`src/rtl/muldiv_pkg.sv`:
```
// muldiv_pkg: shared types and constants for the RV32M iterative mul/div unit.
// Holds the funct3 opcode enum, FSM state enum and special result values.
package muldiv_pkg;

  localparam int XLEN  = 32;
  localparam int ITERS = 32;

  localparam logic [XLEN-1:0] DIV0_QUOT = 32'hFFFF_FFFF;
  localparam logic [XLEN-1:0] INT_MIN   = 32'h8000_0000;

  typedef enum logic [2:0] {
    OP_MUL    = 3'b000,
    OP_MULH   = 3'b001,
    OP_MULHSU = 3'b010,
    OP_MULHU  = 3'b011,
    OP_DIV    = 3'b100,
    OP_DIVU   = 3'b101,
    OP_REM    = 3'b110,
    OP_REMU   = 3'b111
  } muldiv_op_e;

  typedef enum logic [1:0] {
    S_IDLE,
    S_CALC,
    S_FIX,
    S_DONE
  } muldiv_state_e;

endpackage

```
`src/rtl/muldiv_if.sv`:
```
// muldiv_if: request/response bundle between the issue stage and muldiv_unit.
// master drives the request, slave (the unit) drives status and result.
interface muldiv_if;
  import muldiv_pkg::*;

  logic            start;
  logic            flush;
  logic [2:0]      funct3;
  logic [XLEN-1:0] op_a;
  logic [XLEN-1:0] op_b;
  logic [4:0]      rd_in;
  logic            busy;
  logic            done;
  logic [XLEN-1:0] result;
  logic [4:0]      rd_out;
  logic            rfwrite_out;

  modport master (
    output start, flush, funct3,
    output op_a, op_b, rd_in,
    input  busy, done, result,
    input  rd_out, rfwrite_out
  );

  modport slave (
    input  start, flush, funct3,
    input  op_a, op_b, rd_in,
    output busy, done, result,
    output rd_out, rfwrite_out
  );

endinterface

```
`src/rtl/muldiv_unit.sv`:
```
// muldiv_unit: iterative RV32M multiply/divide (shift-add, restoring divide).
// Define MULDIV_FAST_PATH_EN to let trivial cases skip CALC/FIX.
module muldiv_unit
  import muldiv_pkg::*;
(
  input  logic     clk,
  input  logic     rst,
  muldiv_if.slave  bus
);

  localparam int CW = $clog2(ITERS) + 1;

  muldiv_state_e     r_state;
  muldiv_state_e     w_next;
  muldiv_op_e        r_op;
  muldiv_op_e        w_op;
  logic [4:0]        r_rd;
  logic [4:0]        r_rd_out;
  logic [XLEN-1:0]   r_mc;
  logic [XLEN-1:0]   r_result;
  logic [2*XLEN-1:0] r_acc;
  logic [CW-1:0]     r_cnt;
  logic              r_neg_q;
  logic              r_neg_r;
  logic              r_div0;
  logic              r_is_div;

  logic              w_accept;
  logic              w_sa;
  logic              w_sb;
  logic              w_neg_a;
  logic              w_neg_b;
  logic [XLEN-1:0]   w_abs_a;
  logic [XLEN-1:0]   w_abs_b;
  logic [XLEN:0]     w_madd;
  logic [XLEN:0]     w_shift;
  logic              w_ge;
  logic [XLEN-1:0]   w_sub;
  logic [2*XLEN-1:0] w_step;

  function automatic logic [XLEN-1:0] fix_result(
    input muldiv_op_e        op,
    input logic [2*XLEN-1:0] acc,
    input logic              neg_q,
    input logic              neg_r,
    input logic              div0
  );
    logic [2*XLEN-1:0] prod;
    logic [XLEN-1:0]   quo;
    logic [XLEN-1:0]   rem;
    logic [XLEN-1:0]   res;
    prod = neg_q ? -acc : acc;
    quo  = neg_q ? -acc[XLEN-1:0] : acc[XLEN-1:0];
    rem  = neg_r ? -acc[2*XLEN-1:XLEN] : acc[2*XLEN-1:XLEN];
    res  = prod[XLEN-1:0];
    unique case (op)
      OP_MUL:    res = prod[XLEN-1:0];
      OP_MULH,
      OP_MULHSU,
      OP_MULHU:  res = prod[2*XLEN-1:XLEN];
      OP_DIV,
      OP_DIVU:   res = div0 ? DIV0_QUOT : quo;
      OP_REM,
      OP_REMU:   res = rem;
      default:   res = prod[XLEN-1:0];
    endcase
    return res;
  endfunction

  always_comb begin
    w_op     = muldiv_op_e'(bus.funct3);
    w_accept = (r_state == S_IDLE) && bus.start && !bus.flush;
    w_sa     = !(w_op == OP_MULHU || w_op == OP_DIVU ||
                 w_op == OP_REMU);
    w_sb     = (w_op == OP_MUL || w_op == OP_MULH ||
                w_op == OP_DIV || w_op == OP_REM);
    w_neg_a  = w_sa && bus.op_a[XLEN-1];
    w_neg_b  = w_sb && bus.op_b[XLEN-1];
    w_abs_a  = w_neg_a ? -bus.op_a : bus.op_a;
    w_abs_b  = w_neg_b ? -bus.op_b : bus.op_b;
  end

  // mul: acc = {partial, multiplier}; div: acc = {remainder, dividend/quotient}
  always_comb begin
    w_madd  = {1'b0, r_acc[2*XLEN-1:XLEN]} +
              (r_acc[0] ? {1'b0, r_mc} : '0);
    w_shift = r_acc[2*XLEN-1:XLEN-1];
    w_ge    = w_shift >= {1'b0, r_mc};
    w_sub   = w_shift[XLEN-1:0] - r_mc;
    w_step  = {w_madd, r_acc[XLEN-1:1]};
    if (r_is_div) begin
      if (w_ge)
        w_step = {w_sub, r_acc[XLEN-2:0], 1'b1};
      else
        w_step = {r_acc[2*XLEN-2:0], 1'b0};
    end
  end

`ifdef MULDIV_FAST_PATH_EN
  logic            w_fast;
  logic [XLEN-1:0] w_fast_val;
  logic            w_b0;
  logic            w_ovf;

  always_comb begin
    w_fast     = 1'b0;
    w_fast_val = '0;
    w_b0       = (bus.op_b == '0);
    w_ovf      = (bus.op_a == INT_MIN) && (bus.op_b == '1);
    unique case (w_op)
      OP_MUL, OP_MULH,
      OP_MULHSU, OP_MULHU: begin
        w_fast     = (bus.op_a == '0) || w_b0;
        w_fast_val = '0;
      end
      OP_DIV, OP_REM: begin
        w_fast     = w_b0 || w_ovf;
        w_fast_val = w_b0 ? ((w_op == OP_DIV) ? DIV0_QUOT : bus.op_a)
                          : ((w_op == OP_DIV) ? INT_MIN : '0);
      end
      OP_DIVU, OP_REMU: begin
        w_fast     = w_b0;
        w_fast_val = (w_op == OP_DIVU) ? DIV0_QUOT : bus.op_a;
      end
      default: begin
        w_fast     = 1'b0;
        w_fast_val = '0;
      end
    endcase
  end
`endif

  always_comb begin
    w_next = r_state;
    unique case (r_state)
      S_IDLE: begin
        if (w_accept) begin
`ifdef MULDIV_FAST_PATH_EN
          w_next = w_fast ? S_DONE : S_CALC;
`else
          w_next = S_CALC;
`endif
        end
      end
      S_CALC: if (r_cnt == CW'(ITERS - 1)) w_next = S_FIX;
      S_FIX:  w_next = S_DONE;
      S_DONE: w_next = S_IDLE;
      default: w_next = S_IDLE;
    endcase
    if (bus.flush) w_next = S_IDLE;
  end

  always_ff @(posedge clk) begin
    if (rst) begin
      r_state  <= S_IDLE;
      r_op     <= OP_MUL;
      r_rd     <= '0;
      r_rd_out <= '0;
      r_mc     <= '0;
      r_result <= '0;
      r_acc    <= '0;
      r_cnt    <= '0;
      r_neg_q  <= 1'b0;
      r_neg_r  <= 1'b0;
      r_div0   <= 1'b0;
      r_is_div <= 1'b0;
    end else begin
      r_state <= w_next;
      if (w_accept) begin
        r_op     <= w_op;
        r_rd     <= bus.rd_in;
        r_neg_q  <= w_neg_a ^ w_neg_b;
        r_neg_r  <= w_neg_a;
        r_div0   <= (bus.op_b == '0);
        r_is_div <= bus.funct3[2];
        r_cnt    <= '0;
        r_acc    <= {{XLEN{1'b0}},
                     bus.funct3[2] ? w_abs_a : w_abs_b};
        r_mc     <= bus.funct3[2] ? w_abs_b : w_abs_a;
`ifdef MULDIV_FAST_PATH_EN
        if (w_fast) begin
          r_result <= w_fast_val;
          r_rd_out <= bus.rd_in;
        end
`endif
      end
      if (r_state == S_CALC && !bus.flush) begin
        r_acc <= w_step;
        r_cnt <= r_cnt + 1'b1;
      end
      if (r_state == S_FIX && !bus.flush) begin
        r_result <= fix_result(r_op, r_acc, r_neg_q,
                               r_neg_r, r_div0);
        r_rd_out <= r_rd;
      end
    end
  end

  assign bus.busy        = (r_state != S_IDLE);
  assign bus.done        = (r_state == S_DONE);
  assign bus.rfwrite_out = (r_state == S_DONE);
  assign bus.result      = r_result;
  assign bus.rd_out      = r_rd_out;

endmodule

```
`src/flat_wrapper.sv`:
```
// flat-port wrapper written by rule: the top's interface ports become plain ports
module muldiv_unit_flat import muldiv_pkg::*;
  (clk, rst, bus_start, bus_flush, bus_funct3, bus_op_a, bus_op_b, bus_rd_in, bus_busy, bus_done, bus_result, bus_rd_out, bus_rfwrite_out);
  muldiv_if bus_i ();
  input  logic clk;
  input  logic rst;
  input wire logic [$bits(bus_i.start)-1:0] bus_start;
  input wire logic [$bits(bus_i.flush)-1:0] bus_flush;
  input wire logic [$bits(bus_i.funct3)-1:0] bus_funct3;
  input wire logic [$bits(bus_i.op_a)-1:0] bus_op_a;
  input wire logic [$bits(bus_i.op_b)-1:0] bus_op_b;
  input wire logic [$bits(bus_i.rd_in)-1:0] bus_rd_in;
  output wire logic [$bits(bus_i.busy)-1:0] bus_busy;
  output wire logic [$bits(bus_i.done)-1:0] bus_done;
  output wire logic [$bits(bus_i.result)-1:0] bus_result;
  output wire logic [$bits(bus_i.rd_out)-1:0] bus_rd_out;
  output wire logic [$bits(bus_i.rfwrite_out)-1:0] bus_rfwrite_out;
  assign bus_i.start = bus_start;
  assign bus_i.flush = bus_flush;
  assign bus_i.funct3 = bus_funct3;
  assign bus_i.op_a = bus_op_a;
  assign bus_i.op_b = bus_op_b;
  assign bus_i.rd_in = bus_rd_in;
  assign bus_busy = bus_i.busy;
  assign bus_done = bus_i.done;
  assign bus_result = bus_i.result;
  assign bus_rd_out = bus_i.rd_out;
  assign bus_rfwrite_out = bus_i.rfwrite_out;
  muldiv_unit u_core (.clk(clk), .rst(rst), .bus(bus_i));
endmodule
```
`config.mk`:
```
export PLATFORM = ihp-sg13g2
export DESIGN_NAME = muldiv_unit_flat
export DESIGN_NICKNAME = d
export VERILOG_FILES = /design/src/rtl/muldiv_pkg.sv /design/src/rtl/muldiv_if.sv /design/src/rtl/muldiv_unit.sv /design/src/flat_wrapper.sv
export SDC_FILE = /design/constraint.sdc
export NUM_CORES = 1
export LEC_CHECK = 0
export BUFFER_PORTS_ARGS = -buffer_cell sg13g2_buf_2
export CORE_MARGIN = 35
export CORE_UTILIZATION = 40
export CTS_CLUSTER_SIZE = 5
export DETAILED_ROUTE_END_ITERATION = 16
export PLACE_DENSITY = 0.63
export SLEW_MARGIN = 20
export SYNTH_ARGS = -nofsm -noshare
export SYNTH_HDL_FRONTEND = slang
export SYNTH_SLANG_ARGS = --single-unit
export TNS_END_PERCENT = 5
```
`constraint.sdc`:
```
create_clock -name clk -period 2.4 [get_ports clk]
set_input_delay 0.36 -clock clk [delete_from_list [all_inputs] [get_ports clk]]
set_output_delay 0.36 -clock clk [all_outputs]
set_load 0.05 [all_outputs]
```
==> results of run 1 <==
==> worst min-delay path: cells and delay by family <==
family	cells	cell delay [ns]
compound gates	1	0.05
buf+inv	1	0.06
simple gates	1	0.03
==> sequential cells by signal, summed over array words and instances (netlist names) <==
name,cells
u_core.r_op,2
u_core.r_is_div,1
u_core.r_neg_q,1
u_core.r_acc,64
u_core.r_rd,5
u_core.r_cnt,6
u_core.r_div0,1
u_core.bus.result,32
u_core.r_mc,32
u_core.bus.rd_out,5
u_core.r_state,2
u_core.r_neg_r,1
==> cell type report <==
type | instances | area, um^2 | area share
multi-input cells | 1895 | 19300 | 0.570
flip-flops and latches | 152 | 7460 | 0.220
repair buffers | 502 | 4040 | 0.120
clock buffers | 49 | 1500 | 0.0445
tie cells | 152 | 1100 | 0.0326
inverters | 72 | 396 | 0.0117
clock inverters | 8 | 43.5 | 0.00129
==> logic make-up after synthesis <==
family | after synthesis | share of synthesized area
buffers and inverters | 394 | 0.102
DFF | 152 | 0.251
other | 1 | 0.000244
xor gates and xnor gates | 251 | 0.123
and+or+nand+nor | 971 | 0.283
muxes | 56 | 0.0342
AOI/OAI and AO/OA | 617 | 0.208
==> path summary, 6_finish.rpt <==
path                                      startpoint                    to  slack [ns]  cells after the start
worst max register to register      u_core.r_acc[33]      u_core.r_acc[59]       -0.07                     17
worst min register to register  u_core.bus.rd_out[1]  u_core.bus.rd_out[1]        0.30                      2
worst max-delay path                u_core.r_acc[33]      u_core.r_acc[59]       -0.07                     17
worst min-delay path                    bus_rd_in[1]        u_core.r_rd[1]        0.15                      3
==> power groups by stage <==
stage / Clock (uW) / Sequential (uW) / Combinational, uW
2_1_floorplan: 0 / 3560 / 1010
3_3_place_gp: 0 / 3630 / 1280
3_5_place_dp: 0 / 3630 / 1310
5_1_grt: 3090 / 3610 / 1490
6_report: 2940 / 3600 / 1360
4_1_cts: 2960 / 3600 / 1330
==> layer usage <==
metal	track usage	wire length (um)
Metal4	0.00171	3890
Metal3	0.146	37000
Metal5	0	6
Metal2	0.199	37900
==> Yosys cell counts, types with 2 or more instances <==
master	count	area, um^2
a21o_1	28	356
a21oi_1	181	1640
a21oi_2	4	58.1
a221oi_1	61	885
a22oi_1	70	759
and2_1	35	318
and3_1	8	102
and4_1	8	116
buf_1	259	1880
buf_2	42	381
buf_4	14	203
buf_8	7	165
dfrbpq_1	152	7450
inv_1	70	381
inv_2	2	14.5
mux2_1	56	1020
nand2_1	267	1940
nand2_2	10	109
nand2b_1	91	826
nand3_1	79	717
nand3b_1	14	178
nand4_1	26	283
nor2_1	215	1560
nor2b_1	54	490
nor2b_2	2	25.4
nor3_1	59	535
nor4_1	18	196
nor4_2	9	196
o21ai_1	273	2480
or2_1	48	435
or3_1	15	191
or4_1	12	174
xnor2_1	181	2630
xor2_1	70	1020
==> stage by stage <==
stage | cells | setup TNS, ns | cell area [um^2] | utilization
2_1_floorplan | 2593 | 0 | 30800 | -
3_3_place_gp | 2758 | -6.33 | 32100 | 0.439
3_5_place_dp | 2759 | -8.13 | 32100 | 0.439
4_1_cts | 2820 | -0.00383 | 33700 | 0.461
5_1_grt | 2830 | -5.03 | 33800 | 0.463
6_report | 2830 | -0.491 | 33800 | 0.463
==> what timing repair did <==
action | 4_1_cts | 5_1_grt
endpoints found under the hold margin | 0 | 0
endpoints found under the setup margin | 33 | 53
resized for setup | 8 | 11
setup buffers | 4 | 10
pin swaps | 8 | 21
==> flow_metrics.env, run 1 <==
export IMPL_yosys_warnings=1
export IMPL_port_buffers=115
export IMPL_clockRootBuffer="buf_8"
export IMPL_p_sw_frac=0.232
export IMPL_drv_fanout=1
export IMPL_grt_max_degree=17
export IMPL_cp_start_kind="flip-flop"
export IMPL_path_clk_slew_ns=0.03
export IMPL_synthFlopType="dfrbpq_1"
export IMPL_cp_max_fo=6
export IMPL_end_kind="flip-flop"
export IMPL_viasPerCell=6.27
export IMPL_finalCritPeriodShare=1.03
export IMPL_layout_min_cycle_time_ns=2.47
export IMPL_drt_wirelength_per_cell_um=27.9
export IMPL_cts_tree="done"
export IMPL_antenna_found_initial=0
export IMPL_grt_pass1_wl_um=119000
export IMPL_setup_violations=20
export IMPL_drt_iter0_markers=1074
export IMPL_p_switching_uw=1840
export IMPL_gp_congestion=0.547
export IMPL_hpwlAfterDp_um=65600
export IMPL_fmax_mhz=405
export IMPL_worst_path_largest_cell_delay_ns=0.25
export IMPL_grt_pass1_vias=17400
export IMPL_crit_chain="inv_2 -> a221oi_1 -> or4_1 -> nand4_1 -> buf_4 -> o21ai_1 -> buf_2 -> a21oi_2 -> a221oi_1 -> buf_2 -> nor4_2 -> buf_2 -> a21oi_2 -> buf_8 -> nand3_1 -> xor2_1 -> o21ai_1"
export IMPL_finClkSkew_ns=0.0104
export IMPL_place_ws_ns=-0.314
export IMPL_p_per_area_nw_per_um2=234
export IMPL_maxSlewViolCount=0
export IMPL_vias=17700
export IMPL_comb_power_share=0.172
export IMPL_critPathRequiredTime_ns=2.65
export IMPL_most_common_layout_cells="343 x buf_1, 273 x o21ai_1, 267 x nand2_1"
export IMPL_slowest_stage="a221oi_1"
export IMPL_dr_pass1_iters=5
export IMPL_p_int_uw=6070
export IMPL_path_common_cell="buf_2"
export IMPL_die_area_um2=117000
export IMPL_cp_arrival_ns=2.72
export IMPL_cts_path_max_buffers=3
export IMPL_drc=0
export IMPL_die_x_um=343
export IMPL_htree_levels=5
export IMPL_maxCapViolations=0
export IMPL_rsz0062_at_grt="yes"
export IMPL_ys_seq_area_frac=0.251
export IMPL_tightest_slew_ns=0.555
export IMPL_ctsHoldBuffers=0
export IMPL_rows=71
export IMPL_routed_wl_um=78800
export IMPL_slew_headroom=0.779
export IMPL_avgSynthCellArea_um2=12.2
export IMPL_pwr_share_seq=0.456
export IMPL_ios=116
export IMPL_cp_top_family="compound AO/OA/AOI/OAI gates"
export IMPL_nets=2900
export IMPL_fin_ws_ns=-0.0713
export IMPL_netlist_area_um2=29700
export IMPL_grt_use_total=0.0855
export IMPL_clk_latency_ns=0.39
export IMPL_cp_buffers_inverters=6
export IMPL_taps=0
export IMPL_holdWs_ns=0.149
export IMPL_core_um2=73000
export IMPL_violations="fanout limit, setup timing"
export IMPL_peakVddDrop_v=0.00649
export IMPL_n_antenna_cell=0
export IMPL_antenna_left=0
export IMPL_clock_sinks=152
export IMPL_syn_to_final_growth_pct=13.8
export IMPL_grt_ovfl_total=0
export IMPL_numCtsBuffers=49
export IMPL_synth_seq_cells=152
export IMPL_crit_type="reg -> reg"
export IMPL_power_leakage_uw=2.59
export IMPL_worstHoldPathType="in -> reg"
export IMPL_initial_core_util=0.407
export IMPL_synth_cells=2442
export IMPL_yosysUniqueCellTypes=36
export IMPL_drive_above_1_share=0.0876
export IMPL_p_clk_frac=0.372
export IMPL_nFillCells=4583
export IMPL_hold_viol_final=0
export IMPL_dieHeight_um=343
export IMPL_finalPower_uw=7910
export IMPL_outcome="complete, but fails checks"
export IMPL_mostFrequentLayoutCell="buf_1"
Power figures use the tool's default switching activity.
==> run 2, diff against run 1 <==
Settings changed: ABC_AREA set to 1, CTS_BUF_LIST set to sg13g2_buf_2, PLACE_DENSITY 0.63 to 0.64.
==> run 2 against run 1 <==
  * The flow still finishes with violations (fanout limit, setup timing)
  * Sequential power about the same
  * Wire length decreased by 3.9%
  * Global-route usage increased by 0.83 points
  * Core utilization increased by 5.2 points
  * Worst setup slack got worse by 1.1 ns
  * Critical endpoint is now u_core.bus.result[23]
==> flow_metrics.env, run 2 <==
export IMPL_hold_viol_final=0
export IMPL_violations="fanout limit, setup timing"
export IMPL_clock_sinks=152
export IMPL_most_common_layout_cells="669 x buf_1, 335 x nand2_1, 254 x a21oi_1"
export IMPL_crit_type="reg -> reg"
export IMPL_fin_ws_ns=-1.18
export IMPL_rsz0062_at_grt="yes"
export IMPL_cts_tree="done"
export IMPL_regMostFlops="u_core.r_acc"
export IMPL_holdWs_ns=0.0962
export IMPL_dr_pass1_iters=5
export IMPL_die_x_um=324
export IMPL_place_ws_ns=-1.03
export IMPL_gp_congestion=0.530
export IMPL_outcome="complete, but fails checks"
export IMPL_drive_above_1_share=0.106
export IMPL_p_per_area_nw_per_um2=195
export IMPL_grt_use_total=0.0937
export IMPL_rows=66
export IMPL_nFillCells=4000
export IMPL_yosys_warnings=1
export IMPL_tightest_slew_ns=0.452
export IMPL_synth_top_area_frac=0.290
export IMPL_worst_path_largest_cell_delay_ns=0.22
export IMPL_r2r_start="u_core.r_acc[0]"
export IMPL_yosysUniqueCellTypes=37
export IMPL_grt_pass1_wl_um=114000
export IMPL_htree_levels=5
export IMPL_netlist_area_um2=25700
export IMPL_finClkSkew_ns=0.0338
export IMPL_ctsHoldBuffers=0
export IMPL_cp_max_fo=4
export IMPL_maxSlewViolCount=0
export IMPL_power_leakage_uw=2.01
export IMPL_critPathRequiredTime_ns=2.73
export IMPL_largest_reg_flops=64
export IMPL_drt_wirelength_per_cell_um=24.4
export IMPL_vias=17600
export IMPL_dieHeight_um=324
export IMPL_ys_top_cells_by_count="363 x nand2_1, 266 x a21oi_1, 231 x nor2_1"
export IMPL_finalCritPeriodShare=1.49
export IMPL_viasPerCell=5.68
export IMPL_antenna_left=0
export IMPL_grt_pass1_vias=17200
export IMPL_core_um2=63200
export IMPL_worstHoldPathType="in -> reg"
export IMPL_path_common_cell="nor2_2"
export IMPL_taps=0
export IMPL_numCtsBuffers=49
export IMPL_nets=3172
export IMPL_synth_seq_cells=152
export IMPL_ios=116
export IMPL_synth_cells=2239
export IMPL_slowest_stage="dfrbpq_2"
export IMPL_hpwlAfterDp_um=61100
export IMPL_end_kind="flip-flop"
export IMPL_path_clk_slew_ns=0.08
export IMPL_fin_cells=3102
export IMPL_fmax_mhz=279
export IMPL_clockRootBuffer="buf_2"
export IMPL_yosysTopAreaCell="dfrbpq_1"
export IMPL_peakVddDrop_v=0.00601
export IMPL_initial_core_util=0.407
export IMPL_die_area_um2=105000
export IMPL_ys_seq_area_frac=0.290
export IMPL_mostFrequentLayoutCell="buf_1"
export IMPL_finalPower_uw=6340
export IMPL_layout_min_cycle_time_ns=3.58
export IMPL_grt_ovfl_total=0
export IMPL_antenna_found_initial=1
export IMPL_dpl_cell_count=2944
export IMPL_startpoint="u_core.r_acc[0]"
export IMPL_slew_headroom=0.820
export IMPL_clk_latency_ns=0.48
export IMPL_yosysMostFrequentCell="nand2_1"
export IMPL_hold_path_startpoint="rst"
export IMPL_maxCapViolations=0
export IMPL_cp_start_kind="flip-flop"
export IMPL_n_antenna_cell=0
export IMPL_setup_violations=85
export IMPL_port_buffers=115
export IMPL_drt_iter0_markers=1163
export IMPL_drc=0
export IMPL_ys_top_cells_by_area="dfrbpq_1 29%, nand2_1 10%, a21oi_1 9.4%, o21ai_1 8.1%, nor2_1 6.5%"
export IMPL_drv_fanout=1
export IMPL_routed_wl_um=75700
export IMPL_synthFlopType="dfrbpq_1"
export IMPL_grt_max_degree=17
export IMPL_syn_to_final_growth_pct=26.6
export IMPL_cp_arrival_ns=3.92
export IMPL_cts_path_max_buffers=3
export IMPL_avgSynthCellArea_um2=11.5
==> run 2: cell count changes in the layout (fill, tap and decap cells not counted), sizes merged, moves of 32 or more <==
cell,change
and2,-32
nand3,+36
inv,+156
mux2,-56
a22oi,-42
buf,+335
o21ai,-43
nand2,+92
nor3,+50
xor2,-42
a21oi,+82
nand2b,-36
or2,-39
xnor2,-95
==> run 2: final cells by class <==
type	count	area (um^2)	share of cell area
multi-input combinational	1676	15600	0.481
sequential	152	7460	0.229
timing repair buffer	837	6600	0.203
inverter	228	1260	0.0389
tie	152	1100	0.0339
clock buffer	49	445	0.0137
clock inverter	8	43.5	0.00134
==> run 2: stage by stage <==
step                utilization  instance area (um^2)  TNS (ns)
global route              0.515                 32500    -86.17
floorplan                     -                 26900    -49.86
detailed placement        0.490                 31000    -69.18
CTS                       0.513                 32400    -56.41
finish                    0.515                 32500    -60.63
global placement          0.490                 31000    -63.79
==> run 2: kinds of logic (layout without fill, tap and decap cells) <==
kind of cell / after synthesis / after routing / synth area share
other cells: 1 / 152 / 0.000282
buf+inv: 410 / 1122 / 0.114
simple gates: 968 / 968 / 0.306
compound gates: 594 / 594 / 0.226
xor+xnor: 114 / 114 / 0.0644
flops: 152 / 152 / 0.290
==> run 2: metal layers <==
layer / routed length, um / GRT usage / share of wire
Metal2: 31200 / 0.193 / 0.41
Metal3: 38800 / 0.174 / 0.51
Metal4: 5630 / 0.00956 / 0.074
Metal5: 164 / 0 / 0.0022
==> run 2: power by group <==
part	switching, uW	internal (uW)	total (uW)
clock	691	414	1110
combinational	1010	656	1660
sequential	56.7	3510	3570
total	1750	4580	6340
==> run 2: what timing repair did <==
| item | CTS | global route |
|---|---|---|
| setup buffers | 117 | 14 |
| pin swaps | 2 | 18 |
| cloned | 0 | 0 |
| gates resized for setup | 36 | 53 |
| setup endpoints to repair | 83 | 89 |
==> run 2: path summary, 6_finish.rpt <==
kind	to	slack, ns	cells after the start
worst max register to register	u_core.bus.result[23]	-1.18	40
worst min register to register	u_core.bus.rd_out[4]	0.27	2
worst min-delay path	u_core.r_cnt[2]	0.1	2
worst max-delay path	u_core.bus.result[23]	-1.18	40
==> run 2: critical path: cells and delay by family (launching register included) <==
kind	cells	cell delay (ns)
simple gates	28	2.27
buf+inv	8	0.61
flops	1	0.22
compound gates	4	0.33
